==> config.mk <==
export PLATFORM = ihp-sg13g2
export DESIGN_NAME = rle_dec
export DESIGN_NICKNAME = d
export VERILOG_FILES = /design/src/rtl/rle_pkg.sv /design/src/rtl/rle_bit_packer.sv /design/src/rtl/rle_dec.sv
export SDC_FILE = /design/constraint.sdc
export NUM_CORES = 1
export LEC_CHECK = 0
export ABC_AREA = 1
export BUFFER_PORTS_ARGS = -buffer_cell sg13g2_buf_1
export CAP_MARGIN = 20
export CELL_PAD_IN_SITES_DETAIL_PLACEMENT = 1
export CELL_PAD_IN_SITES_GLOBAL_PLACEMENT = 2
export CORE_AREA = 18 18 153 156
export DETAILED_ROUTE_END_ITERATION = 10
export DIE_AREA = 0 0 171 174
export GPL_TIMING_DRIVEN = 0
export PLACE_DENSITY = 0.83
export SETUP_SLACK_MARGIN = 0.1
export SYNTH_ARGS = -nofsm -noshare
export SYNTH_HDL_FRONTEND = slang
export SYNTH_HIERARCHICAL = 1
export SYNTH_SLANG_ARGS = --single-unit
==> constraint.sdc <==
create_clock -name clk -period 2.5 [get_ports clk]
set_input_delay 0.5 -clock clk [delete_from_list [all_inputs] [get_ports clk]]
set_output_delay 0.5 -clock clk [all_outputs]
set_load 0.01 [all_outputs]
==> src/rtl/rle_pkg.sv <==
// Shared constants and FSM state encoding for the run-length encoder/decoder pair.
// Encoded word layout: {bit_id, run_len}, with the run length in the low CNT_W bits.
package rle_pkg;

  localparam int CNT_W   = 23;
  localparam int OUT_W   = 8;
  localparam int RD_LAT  = 2;
  localparam int WORD_W  = CNT_W + 1;
  localparam int ID_BIT  = CNT_W;
  localparam int CNT_LSB = 0;
  localparam int CNT_MSB = CNT_W - 1;
  localparam int FILL_W  = $clog2(OUT_W) + 1;

  typedef enum logic [2:0] {
    IDLE,
    REQ,
    WAIT_RD,
    LOAD,
    FILL,
    WRITE,
    FLUSH,
    DONE
  } dec_state_e;

endpackage

==> src/rtl/rle_bit_packer.sv <==
// Combinational packer: works out how many bits of the current run fit in the
// byte being assembled and drops them into the buffer at the current fill position.
module rle_bit_packer
  import rle_pkg::*;
(
  input  logic [FILL_W-1:0] fill_cnt,
  input  logic [CNT_W-1:0]  rem,
  input  logic              bit_id,
  input  logic [OUT_W-1:0]  byte_buf,
  output logic [FILL_W-1:0] n,
  output logic [OUT_W-1:0]  byte_buf_next
);

  logic [FILL_W-1:0] space;
  logic [OUT_W-1:0]  run_mask;

  always_comb begin
    space = FILL_W'(OUT_W) - fill_cnt;
    if (rem < CNT_W'(space)) begin
      n = rem[FILL_W-1:0];
    end else begin
      n = space;
    end
    // Mask covers bits [fill_cnt, fill_cnt+n)
    run_mask = '0;
    for (int i = 0; i < OUT_W; i++) begin
      if ((i >= int'(fill_cnt)) && (i < int'(fill_cnt) + int'(n))) begin
        run_mask[i] = 1'b1;
      end
    end
    byte_buf_next = bit_id ? (byte_buf | run_mask) : (byte_buf & ~run_mask);
  end

endmodule

==> src/rtl/rle_dec.sv <==
// Run-length decoder: pops {bit_id, run_len} words, re-expands each run and
// pushes the resulting bitstream out as LSB-first packed bytes.
module rle_dec
  import rle_pkg::*;
(
  input  logic              clk,
  input  logic              rst_n,
  input  logic              recv_ready,
  input  logic [WORD_W-1:0] in_data,
  output logic              rd_req,
  input  logic              send_ready,
  output logic [OUT_W-1:0]  out_data,
  output logic              wr_req,
  input  logic              end_of_stream,
  output logic              done
);

  localparam int LAT_W = $clog2(RD_LAT + 1);

  dec_state_e        state_q, state_d;
  logic              rd_req_q, rd_req_d;
  logic              wr_req_q, wr_req_d;
  logic [OUT_W-1:0]  out_data_q, out_data_d;
  logic              done_q, done_d;
  logic              bit_id_q, bit_id_d;
  logic [CNT_W-1:0]  rem_q, rem_d;
  logic [FILL_W-1:0] fill_cnt_q, fill_cnt_d;
  logic [OUT_W-1:0]  byte_buf_q, byte_buf_d;
  logic [LAT_W-1:0]  lat_cnt_q, lat_cnt_d;

  logic [FILL_W-1:0] pack_n;
  logic [OUT_W-1:0]  pack_buf;

  rle_bit_packer u_packer (
    .fill_cnt      (fill_cnt_q),
    .rem           (rem_q),
    .bit_id        (bit_id_q),
    .byte_buf      (byte_buf_q),
    .n             (pack_n),
    .byte_buf_next (pack_buf)
  );

  always_comb begin
    state_d    = state_q;
    rd_req_d   = 1'b0;
    wr_req_d   = 1'b0;
    out_data_d = out_data_q;
    bit_id_d   = bit_id_q;
    rem_d      = rem_q;
    fill_cnt_d = fill_cnt_q;
    byte_buf_d = byte_buf_q;
    lat_cnt_d  = lat_cnt_q;

    case (state_q)
      IDLE: state_d = REQ;
      REQ: begin
        if (recv_ready) begin
          rd_req_d  = 1'b1;
          lat_cnt_d = '0;
          state_d   = WAIT_RD;
        end else if (end_of_stream) begin
          state_d = (fill_cnt_q != '0) ? FLUSH : DONE;
        end
      end
      // rd_req is visible in the first WAIT_RD cycle; the word lands RD_LAT cycles later
      WAIT_RD: begin
        if (lat_cnt_q == LAT_W'(RD_LAT - 1)) begin
          state_d = LOAD;
        end else begin
          lat_cnt_d = lat_cnt_q + LAT_W'(1);
        end
      end
      LOAD: begin
        bit_id_d = in_data[ID_BIT];
        rem_d    = in_data[CNT_MSB:CNT_LSB];
        state_d  = (in_data[CNT_MSB:CNT_LSB] == '0) ? REQ : FILL;
      end
      FILL: begin
        byte_buf_d = pack_buf;
        rem_d      = rem_q - CNT_W'(pack_n);
        fill_cnt_d = fill_cnt_q + pack_n;
        state_d    = (fill_cnt_d == FILL_W'(OUT_W)) ? WRITE : REQ;
      end
      WRITE, FLUSH: begin
        if (send_ready) begin
          wr_req_d   = 1'b1;
          out_data_d = byte_buf_q;
          byte_buf_d = '0;
          fill_cnt_d = '0;
          if (state_q == FLUSH) begin
            state_d = DONE;
          end else begin
            state_d = (rem_q != '0) ? FILL : REQ;
          end
        end
      end
      DONE: begin
        if (!end_of_stream) begin
          state_d = IDLE;
        end
      end
      default: state_d = IDLE;
    endcase

    done_d = (state_d == DONE);
  end

  always_ff @(posedge clk or negedge rst_n) begin
    if (!rst_n) begin
      state_q    <= IDLE;
      rd_req_q   <= 1'b0;
      wr_req_q   <= 1'b0;
      out_data_q <= '0;
      done_q     <= 1'b0;
      bit_id_q   <= 1'b0;
      rem_q      <= '0;
      fill_cnt_q <= '0;
      byte_buf_q <= '0;
      lat_cnt_q  <= '0;
    end else begin
      state_q    <= state_d;
      rd_req_q   <= rd_req_d;
      wr_req_q   <= wr_req_d;
      out_data_q <= out_data_d;
      done_q     <= done_d;
      bit_id_q   <= bit_id_d;
      rem_q      <= rem_d;
      fill_cnt_q <= fill_cnt_d;
      byte_buf_q <= byte_buf_d;
      lat_cnt_q  <= lat_cnt_d;
    end
  end

  assign rd_req   = rd_req_q;
  assign wr_req   = wr_req_q;
  assign out_data = out_data_q;
  assign done     = done_q;

endmodule
---- Word level (Yosys, flattened, before mapping) ----
Index checks and enable logic that the tools add are counted.
word-level totals
  input bits .............................. 29
  bits in writable memories ............... 0
  flip-flop bits (word level) ............. 52
  ROM bits ................................ 0
  output and inout port bits .............. 11
  word-level logic and storage cells ...... 100
  latch bits .............................. 0
  memories ................................ 0
operators by class
  bitwise logic cells ..................... 3
  order comparisons ....................... 17
  multipliers ............................. 0
  equality and inequality tests ........... 13
  reduce and logical (&&, ||, !) cells .... 19
  divide/modulo/power cells ............... 0
  multiplexer cells ....................... 33
  $add $sub $neg .......................... 5
  shift-type cells ........................ 0
operator list
  operator             count
  $lt 4x32->1 const A  4
  $lt 3x32->1 const A  2
  $pmux 23 s2          1
  $lt 1x32->1 const A  1
  $lt 2x32->1 const A  1
  $mux 3               9
  $logic_not 23->1     1
  $lt 23x4->1          1
  $reduce_bool 23->1   1
  $sub 23x4->23        1
  $pmux 3 s7           1
  $ge 3x4->1 const A   4
  $mux 8               2
  $pmux 8 s2           1
  $eq 3x3->1 const B   5
  $mux 1               13
  $and 8x8->8          1
  $ge 1x4->1 const A   2
  $ge 2x4->1 const A   2
  $logic_and 1x1->1    8
  $mux 4               2
  $not 8->8            1
  $or 8x8->8           1
  $pmux 4 s2           1
  other kinds (17)     24

---- Depth between registers and ports, before layout ----
Gate-level depths: netlist of run 1.
  depth after elaboration ................. 11
  depth in mapped cells ................... 22
  mapped depth without buffers ............ 22

---- Modules after synthesis ----
Netlist of run 1, hierarchy kept.
by module, submodules not included
  module          sequential area each (um^2)  times used  area an instance (um^2)  cells an instance
  rle_dec         2,547.4                      1           5,546.5                  400
  rle_bit_packer  0.0                          1           1,057.8                  121

---- Worst setup path before layout of run 1 ----
OpenSTA, ideal clock, no wires.
  kind .................................... register -> register
  start point ............................. register fill_cnt_q[1]
  end point ............................... register rem_q[7]
  stages on the path, launching flop included .. 20
  path slack .............................. 0.644 ns
  clock period less this slack ............ 1.856 ns
  path buffers ............................ 0
  data arrival time ....................... 1.737 ns
  required time ........................... 2.381 ns
  setup time .............................. 0.119 ns
  path through ............................ dfrbpq_1 -> nor2_2 -> nand2_1 -> nand3_1 -> nand2_1 -> nand3_1 -> nand2_2 -> inv_2 -> o21ai_1 -> nand2_2 -> a21oi_2 -> nor2b_2 -> nor2b_2 -> nor2b_2 -> nor2_2 -> inv_2 -> o21ai_1 -> nand3_1 -> nand2b_1 -> nand2_1
between the ends
  word-level cells in the longest chain between the ends .. 5
ends and longest elaborated chain
  what                      line                  text
  start: declaration        rle_dec.sv:27         logic [FILL_W-1:0] fill_cnt_q, fill_cnt_d;
  start signal: assignment  rle_dec.sv:128        fill_cnt_q <= fill_cnt_d;
  $sub 4x4->4               rle_bit_packer.sv:18  space = FILL_W'(OUT_W) - fill_cnt;
  $lt 23x4->1               rle_bit_packer.sv:19  if (rem < CNT_W'(space)) begin
  $mux 4                    rle_bit_packer.sv:19
  net pack_n[0]             rle_dec.sv:31         logic [FILL_W-1:0] pack_n;
  $sub 23x4->23             rle_dec.sv:80         rem_d = rem_q - CNT_W'(pack_n);
  $pmux 23 s2               rle_dec.sv:54         case (state_q)
  end signal: assignment    rle_dec.sv:127        rem_q <= rem_d;
  end: declaration          rle_dec.sv:26         logic [CNT_W-1:0] rem_q, rem_d;
The timed path passes the listed nets, and every way through them passes these cells.
A chain may end at the register's enable or synchronous reset.

---- Final worst setup path of run 1 ----
  start point ............................. register rem_q[21]
  end point ............................... register rem_q[7]
between the ends
  word-level cells in the longest chain between the ends .. 4
ends and longest elaborated chain
  what           line
  $lt 23x4->1    rle_bit_packer.sv:19
  $mux 4         rle_bit_packer.sv:19
  net pack_n[2]  rle_dec.sv:31
  $sub 23x4->23  rle_dec.sv:80
  $pmux 23 s2    rle_dec.sv:54
The timed path passes the listed nets, and every way through them passes these cells.

==> results of run 1 <==
what timing repair did:
item	4_1_cts	5_1_grt
gates resized for setup	1	7
endpoints found under the hold margin	0	0
cloned	0	0
pin swaps	1	5
endpoints found under the setup margin	18	21
setup buffers	2	5
final cells by class:
class | count | area (um^2)
clock inverters | 4 | 21.8
inverters | 74 | 439
multi-input cells | 386 | 3530
plain buffers | 9 | 96.2
fillers | 1416 | 11000
flip-flops and latches | 52 | 2550
clock buffers | 9 | 131
repair buffers | 68 | 524
registers in the layout (all words and copies together) (netlist names):
signal and flops:
out_data 8, byte_buf_q 8, fill_cnt_q 4, wr_req 1, state_q 3, done 1, rd_req 1, lat_cnt_q 2
bit_id_q 1, rem_q 23
power by group through the flow:
stage	logic (uW)	registers, uW	clock network [uW]
5_1_grt	2370	1920	404
3_5_place_dp	2060	1900	0
6_report	2100	1890	354
2_1_floorplan	1510	1850	0
4_1_cts	2080	1890	372
3_3_place_gp	1950	1920	0
per-stage QoR:
stage	hold slack (ns)	total power, uW
2_1_floorplan	0.246	3370
6_report	0.272	4340
3_3_place_gp	0.256	3870
4_1_cts	0.275	4340
3_5_place_dp	0.259	3960
5_1_grt	0.290	4700
critical path, cell delays in order, from the launching register on:
cell,delay [ns]
dfrbpq_1,0.25
nor2_1,0.08
nand2_1,0.07
nor2_1,0.08
nand3_1,0.15
nor2_2,0.13
nand2_2,0.14
buf_1,0.11
a21oi_2,0.10
inv_2,0.08
xnor2_1,0.12
nor2b_2,0.11
nor2b_2,0.10
nor2b_2,0.09
nor2_2,0.13
inv_2,0.06
o21ai_1,0.09
nand3_1,0.10
nand2b_1,0.06
nand2_1,0.04
cells by family (layout without fill, tap and decap cells):
family	count (synthesis)	after routing	synth area share, %
buffers and inverters	83	164	8.08
xor gates and xnor gates	12	12	2.64
muxes	2	2	0.549
AOI/OAI and AO/OA	96	96	13.9
DFF	52	52	38.6
and+or+nand+nor	276	276	36.3
path summary, 6_finish.rpt:
| check | startpoint | endpoint | depth (start not counted) |
|---|---|---|---|
| setup / recovery | rem_q[21] | rem_q[7] | 19 |
| hold / removal | lat_cnt_q[1] | lat_cnt_q[1] | 2 |
| setup reg to reg | rem_q[21] | rem_q[7] | 19 |
| hold reg to reg | lat_cnt_q[1] | lat_cnt_q[1] | 2 |
| max in group asynchronous | rst_n | lat_cnt_q[0] | 4 |
| min in group asynchronous | rst_n | bit_id_q | 2 |
placed cells by master (no fill, tap or decap), types with 11 or more instances in the layout:
cell type  netlist  layout
inv_2           10      11
nand3_1         41      41
o21ai_1         49      49
nor2_1          49      49
a21oi_1         35      35
nand2b_1        19      19
buf_4            1      12
nor2_2          11      11
nand2_1         89      88
inv_1           61      64
dfrbpq_1        52      51
nand2_2         20      21
buf_1            3      68
per-layer routing:
metal | share of wire, % | GRT usage [%] | up-vias | routed length, um
Metal1 | - | - | 1882 | -
Metal2 | 57 | 19.5 | 1688 | 9320
Metal3 | 41 | 11.3 | 58 | 6660
Metal4 | 2.3 | 0.164 | 0 | 377
Metal5 | 0 | 0 | - | 0
==> flow_metrics.tcl, run 1 <==
set metrics [dict create \
    grt_use_total_pct 7.52 \
    cts-buffers-inserted 9 \
    yosysWarnings 4 \
    first_iter_violations 171 \
    grt-ovfl-total 0 \
    critPathCaptureType "flip-flop" \
    final_core_util_pct 39.9 \
    gp_congestion 0.501 \
    viasPerCell 6.03 \
    fin_skew_ns 0.0103 \
    clock_latency_ns 0.24 \
    pwr-share-seq_pct 43.5 \
    antenna_found_initial 0 \
    period_needed_ns 2.18 \
    pwr-share-comb_pct 48.3 \
    power.density_nw_per_um2 595 \
    pwr-share-clk_pct 8.2 \
    fp.dieW_um 171 \
    synth_cell_types 32 \
    switching_share_pct 40.2 \
    area_delta_synth_final_pct 10.4 \
    fmaxAchievable_mhz 458 \
    drive_gt1_share_pct 13.5 \
    cts_tree "built" \
    num_vias 3628 \
    rrSetupSlack_ns 0.32 \
    postRouteAntennaNets 0 \
    leakagePower_uw 0.647 \
    dp_slack_ns -0.0444 \
    synth.most_common_cell "nand2_1" \
    avgRoutedWirePerCell_um 27.2 \
    synthTopCellsByArea "dfrbpq_1, nand2_1, o21ai_1" \
    p_int_uw 2590 \
    status "complete, no violations" \
    layout.cells.non_filler 602 \
    cp_max_fo 6 \
    place_inst 582 \
    grt_pass1_wl_um 25500 \
    power.switching_uw 1740 \
    clock_sinks 52 \
    drt_first_pass_iters 4 \
    tightest_slew_ns 0.299 \
    synth.avg_cell_area_um2 12.7 \
    synthTopCellsByCount "nand2_1, inv_1, dfrbpq_1" \
    diodes 0 \
    synth-seq-cells 52 \
    hold_viol_final 0 \
    syn_nets 550 \
    cts.path.max_buffers 2 \
    seq_area_frac_synth_pct 38.6 \
    dieHeight_um 174 \
    grt_pass1_vias 3862 \
    holdCritPathClass "reg -> reg" \
    dpl.hpwl_um 12900 \
    cts_hold_buf 0 \
    drt-total-wl_um 16400 \
    cp_data_required_time_ns 2.63 \
    slew_viol_final 0 \
    synthesis.area_um2 6600 \
    core_area_um2 18300 \
    finalCritPeriodShare_pct 87.3 \
    placed_area_um2 7050 \
    relSlewSlack_pct 88.1 \
    max_cap_violations 0 \
    fin_area_um2 7290 \
    clk_pin_slew_ns 0.06 \
    cts.htree.levels 3 \
    rsz0062_at_grt "false" \
    worstPathArrival_ns 2.31 \
    grt_start_max_net_pins 9 \
    drcViolationCount 0 \
    critPathLaunchType "flip-flop" \
    n_tap_cell 0 \
    row_count 36 \
    start_util_pct 36.1 \
    crit_type "reg -> reg" \
    synthFlopType "dfrbpq_1" \
    io_pins 40 \
    synth_top_area_share_pct 38.6 \
    dieArea_um2 29800 \
    synth_cells 521 \
    nNetsFinal 629 \
    numPortBuffers 39 \
    cts_root_buf "buf_4" \
    ir_drop_v 0.00600 \
    setup_ws_ns 0.317 \
    drv_fanout 0 \
    yosysTopAreaCell "dfrbpq_1" \
    setup_viol 0 \
    fin_setup_tns_ns 0 \
]
Power figures use the tool's default switching activity.
==> inputs of run 2 (changes only) <==
--- a/config.mk
+++ b/config.mk
@@ -9,9 +9,9 @@
 export BUFFER_PORTS_ARGS = -buffer_cell sg13g2_buf_1
 export CAP_MARGIN = 20
-export CELL_PAD_IN_SITES_DETAIL_PLACEMENT = 1
-export CELL_PAD_IN_SITES_GLOBAL_PLACEMENT = 2
-export CORE_AREA = 18 18 153 156
+export CELL_PAD_IN_SITES_DETAIL_PLACEMENT = 0
+export CELL_PAD_IN_SITES_GLOBAL_PLACEMENT = 1
+export CORE_AREA = 18 18 139 142
 export DETAILED_ROUTE_END_ITERATION = 10
-export DIE_AREA = 0 0 171 174
+export DIE_AREA = 0 0 157 160
 export GPL_TIMING_DRIVEN = 0
 export PLACE_DENSITY = 0.83
==> constraint.sdc (replaced) <==
create_clock -name clk -period 2.5 [get_ports clk]
set_input_delay 0.5 -clock clk [delete_from_list [all_inputs] [get_ports clk]]
set_output_delay 0.5 -clock clk [all_outputs]
set_load 0.05 [all_outputs]
==> run 2 against run 1 <==
Core utilization increased by 10 points. Worst setup slack got worse by 0.053 ns. Critical path depth unchanged. Combinational power is 5% higher. Final cell count grew 1.0%. Clock-buffer cell count unchanged. Non-clock buffer count grew 6. Die area down 16%. Register-to-register slack lost 0.05 ns. First-iteration DRC count is 74% higher. Clock skew shrank 0.0017 ns. Fmax down 2.4%.
==> flow_metrics.tcl, run 2 (same netlist as run 1, synthesis figures left out) <==
set metrics [dict create \
    largest_register "rem_q" \
    first_iter_violations 297 \
    start_util_pct 45.3 \
    clock_sinks 52 \
    crit_type "reg -> reg" \
    cts.htree.levels 3 \
    max_cap_violations 0 \
    io_pins 40 \
    layout.cells.non_filler 608 \
    cp_data_required_time_ns 2.62 \
    cp_max_fo 6 \
    final_core_util_pct 50.3 \
    r2r.worst_path.cells 19 \
    drt_first_pass_iters 4 \
    drv_fanout 0 \
    dieArea_um2 25100 \
    relSlewSlack_pct 89.0 \
    critPathLaunchType "flip-flop" \
    grt-ovfl-total 0 \
    status "complete, no violations" \
    grt_pass1_wl_um 22900 \
    core_area_um2 14600 \
    dpl.hpwl_um 11700 \
    final_cell_mix "nand2_1, buf_1, inv_1" \
    metal2Wirelength_um 8150 \
    fmaxAchievable_mhz 447 \
    metal3_length_um 5830 \
    tightest_slew_ns 0.277 \
    setup_viol 0 \
    cts_root_buf "buf_4" \
    power.density_nw_per_um2 603 \
    gp_congestion 0.509 \
    fin_skew_ns 0.00864 \
    place_inst 581 \
    holdCritPathClass "reg -> reg" \
    nNetsFinal 635 \
    n_tap_cell 0 \
    finalCritPeriodShare_pct 89.4 \
    cts-buffers-inserted 9 \
    avgRoutedWirePerCell_um 24.1 \
    rsz0062_at_grt "false" \
    critPathCaptureType "flip-flop" \
    slew_viol_final 0 \
    ir_drop_v 0.0122 \
    area_delta_synth_final_pct 11.0 \
    worstPathArrival_ns 2.35 \
    largest_reg_flops 23 \
    row_count 32 \
    dieHeight_um 160 \
    cts_tree "built" \
    hold-path-cell-count 2 \
    postRouteAntennaNets 0 \
    clock_latency_ns 0.24 \
    period_needed_ns 2.24 \
    cts_hold_buf 0 \
    fin_setup_tns_ns 0 \
    num_vias 3663 \
    hold_viol_final 0 \
    diodes 0 \
    grt_start_max_net_pins 9 \
    drt-total-wl_um 14600 \
    whs_ns 0.277 \
    grt_use_total_pct 8.02 \
    viasPerCell 6.02 \
    fin_area_um2 7330 \
    drcViolationCount 0 \
    clk_pin_slew_ns 0.05 \
    layout_commonest_cell "nand2_1" \
    cts.path.max_buffers 2 \
    numPortBuffers 39 \
    wl_metal4_um 624 \
    placed_area_um2 7040 \
    antenna_found_initial 0 \
    drive_gt1_share_pct 14.1 \
    leakagePower_uw 0.473 \
    fp.dieW_um 157 \
    grt_pass1_vias 3567 \
]
run 2: cell types whose count changed in the layout (fill, tap and decap cells not counted):
cell / before / now
nand2_1: 88 / 89
buf_1: 68 / 74
buf_4: 12 / 13
dfrbpq_2: 1 / 7
nand2_2: 21 / 20
dfrbpq_1: 51 / 45
buf_8: 2 / 1
run 2: per-stage QoR:
step                      power (uW)  worst slack [ns]
after detailed placement        4020           0.00786
after floorplan                 3480             0.644
after global routing            4760            0.0738
after CTS                       4370             0.129
after global placement          3940             0.147
final                           4420             0.264
run 2: timing repair:
| action | in CTS | in global routing |
|---|---|---|
| gates resized for setup | 0 | 12 |
| pin swaps | 1 | 4 |
| endpoints found under the setup margin | 16 | 22 |
| setup buffers | 4 | 10 |
run 2: cell type report:
cell class                 instances  area, um^2
clock buffer                       9         131
buffer                             9        96.2
clock inverter                     4        21.8
multi-input combinational        386        3520
sequential                        52        2560
fill                             911        7240
inverter                          74         439
timing repair buffer              74         559
run 2: power by group:
part	internal, uW	switching, uW
combinational	819	1380
sequential	1660	228
clock	138	194
total	2620	1800
run 2: worst max-delay path: stages (launching register included):
cell      delay [ns]
dfrbpq_1        0.22
nor2_1          0.08
nand2_1         0.06
nor2_1          0.07
nand3_1         0.16
nor2_2          0.14
nand2_2         0.13
buf_1           0.10
nor2_1          0.07
inv_1           0.05
o21ai_1         0.09
buf_1           0.13
nand2_1         0.08
o21ai_1         0.15
nand2_1         0.09
o21ai_1         0.07
xnor2_1         0.13
nand3_1         0.12
nand2_2         0.06
nor2b_1         0.10
run 2: path summary, 6_finish.rpt:
path	start	to	slack [ns]
worst max-delay path	rem_q[10]	done	0.26
max in group asynchronous	rst_n	rem_q[9]	1.25
worst min-delay path	lat_cnt_q[1]	lat_cnt_q[1]	0.28
min in group asynchronous	rst_n	rem_q[7]	0.63
worst min register to register	lat_cnt_q[1]	lat_cnt_q[1]	0.28
worst max register to register	rem_q[10]	done	0.26
run 2: metal layers:
layer	global-route usage, %	vias up	share of wire [%]
Metal5	0	-	0.22
Metal4	0.124	4	4.3
Metal3	11.9	103	40
Metal2	20.9	1654	56
Metal1	-	1902	-
==> inputs of run 3 (changes only) <==
PLACE_DENSITY = unset   (was 0.83)
PLACE_DENSITY_LB_ADDON = 0.08   (was unset)
==> run 3 against run 2 <==
Worst setup slack gained 0.066 ns. Combinational power about the same. Final cell count is 0.82% lower. Sequential share of layout area hardly changed. Highest routed layer unchanged.
==> flow_metrics.tcl, run 3 (same netlist as run 1, synthesis figures left out) <==
set metrics [dict create \
    row_count 32 \
    final_cell_mix "nand2_1, buf_1, inv_1" \
    cts.path.max_buffers 2 \
    drv_fanout 0 \
    avgRoutedWirePerCell_um 24.5 \
    clock_latency_ns 0.24 \
    setup_viol 0 \
    period_needed_ns 2.17 \
    cts.htree.levels 3 \
    first_iter_violations 134 \
    status "complete, no violations" \
    largest_reg_flops 23 \
    setup_ws_ns 0.330 \
    grt_pass1_vias 3596 \
    start_util_pct 45.3 \
    critPathLaunchType "flip-flop" \
    wl_metal4_um 652 \
    fp.dieW_um 157 \
    holdCritPathClass "reg -> reg" \
    placed_area_um2 7040 \
    max_cap_violations 0 \
    grt_start_max_net_pins 9 \
    dpl.hpwl_um 11900 \
    num_vias 3618 \
    fin_area_um2 7290 \
    tightest_slew_ns 0.268 \
    n_tap_cell 0 \
    slew_viol_final 0 \
    postRouteAntennaNets 0 \
    fin_skew_ns 0.00775 \
    gp_congestion 0.495 \
    drive_gt1_share_pct 13.3 \
    cts-buffers-inserted 9 \
    multiInputGateArea_um2 3520 \
    drt-total-wl_um 14800 \
    grt-ovfl-total 0 \
    rsz0062_at_grt "false" \
    cp_data_required_time_ns 2.61 \
    clock_sinks 52 \
    top_layer_used "Metal5" \
    numPortBuffers 39 \
    drt_first_pass_iters 4 \
    crit_type "reg -> reg" \
    leakagePower_uw 0.475 \
    seq_area_um2 2550 \
    cp_max_fo 8 \
    nNetsFinal 630 \
    cts_tree "built" \
    io_pins 40 \
    critPathCaptureType "flip-flop" \
    dieArea_um2 25100 \
    largest_register "rem_q" \
    n_fill_cell 919 \
    viasPerCell 6.00 \
    drcViolationCount 0 \
    rrSetupSlack_ns 0.33 \
    hold_viol_final 0 \
    fin_setup_tns_ns 0 \
    antenna_found_initial 0 \
    whs_ns 0.273 \
    fmaxAchievable_mhz 461 \
    area_delta_synth_final_pct 10.3 \
    metal2Wirelength_um 7850 \
    ir_drop_v 0.0154 \
    finalCritPeriodShare_pct 86.8 \
    dieHeight_um 160 \
    power.density_nw_per_um2 602 \
    cts_root_buf "buf_4" \
    metal3_length_um 6250 \
    core_area_um2 14600 \
    worstPathArrival_ns 2.28 \
    grt_use_total_pct 8.12 \
    diodes 0 \
    relSlewSlack_pct 89.3 \
    grt_pass1_wl_um 22900 \
    total_power_uw 4390 \
    clk_pin_slew_ns 0.06 \
    dp_slack_ns 0.0556 \
    layout_commonest_cell "nand2_1" \
]
## run 3: cell types whose count changed in the layout (fill, tap and decap cells not counted), sizes merged
| cell | change |
|---|---|
| buf | -5 |
## run 3: final timing paths
check	endpoint	start	depth (start not counted)
max reg2reg	done	fill_cnt_q[1]	19
max	done	fill_cnt_q[1]	19
min	lat_cnt_q[1]	lat_cnt_q[1]	2
min reg2reg	lat_cnt_q[1]	lat_cnt_q[1]	2
min in group asynchronous	rem_q[2]	rst_n	2
max in group asynchronous	rem_q[6]	rst_n	4
## run 3: stage by stage
stage	util, %	cells
after detailed placement	48.3	581
after global routing	50.0	603
after floorplan	-	521
final	50.0	603
after CTS	49.5	597
after global placement	47.3	560
## run 3: layer usage
layer,vias to the layer above,global-route usage (%)
Metal1,1899,-
Metal2,1646,20.1
Metal3,71,12.5
Metal4,2,0.568
Metal5,-,0
## run 3: area by class of cell
cell class	count	area share [%]
clock inverters	4	0.299
multi-input cells	386	48.4
plain buffers	9	1.32
inverters	74	6.03
repair buffers	69	7.25
flip-flops and latches	52	35.0
clock buffers	9	1.79
## run 3: power breakdown
group,internal [uW],switching (uW)
registers,1650,228
clock network,138,191
logic,809,1370
total,2600,1790
## run 3: what timing repair did
action,in CTS,in global routing
resized for setup,0,5
setup buffers,3,6
setup endpoints to repair,9,21
pin swaps,1,3
hold buffers,0,0
## run 3: worst max-delay path: stages (launching register included)
cell      delay, ns
dfrbpq_1       0.23
buf_8          0.11
nor2_2         0.08
buf_1          0.10
nand3_1        0.07
nand3_1        0.06
nand3_1        0.14
nand2_2        0.12
buf_1          0.10
nand2_2        0.06
nand2_2        0.09
xor2_1         0.17
inv_1          0.05
o21ai_1        0.13
nand2_1        0.08
o21ai_1        0.06
xnor2_1        0.12
nand3_1        0.13
nand2_2        0.05
nor2b_1        0.10
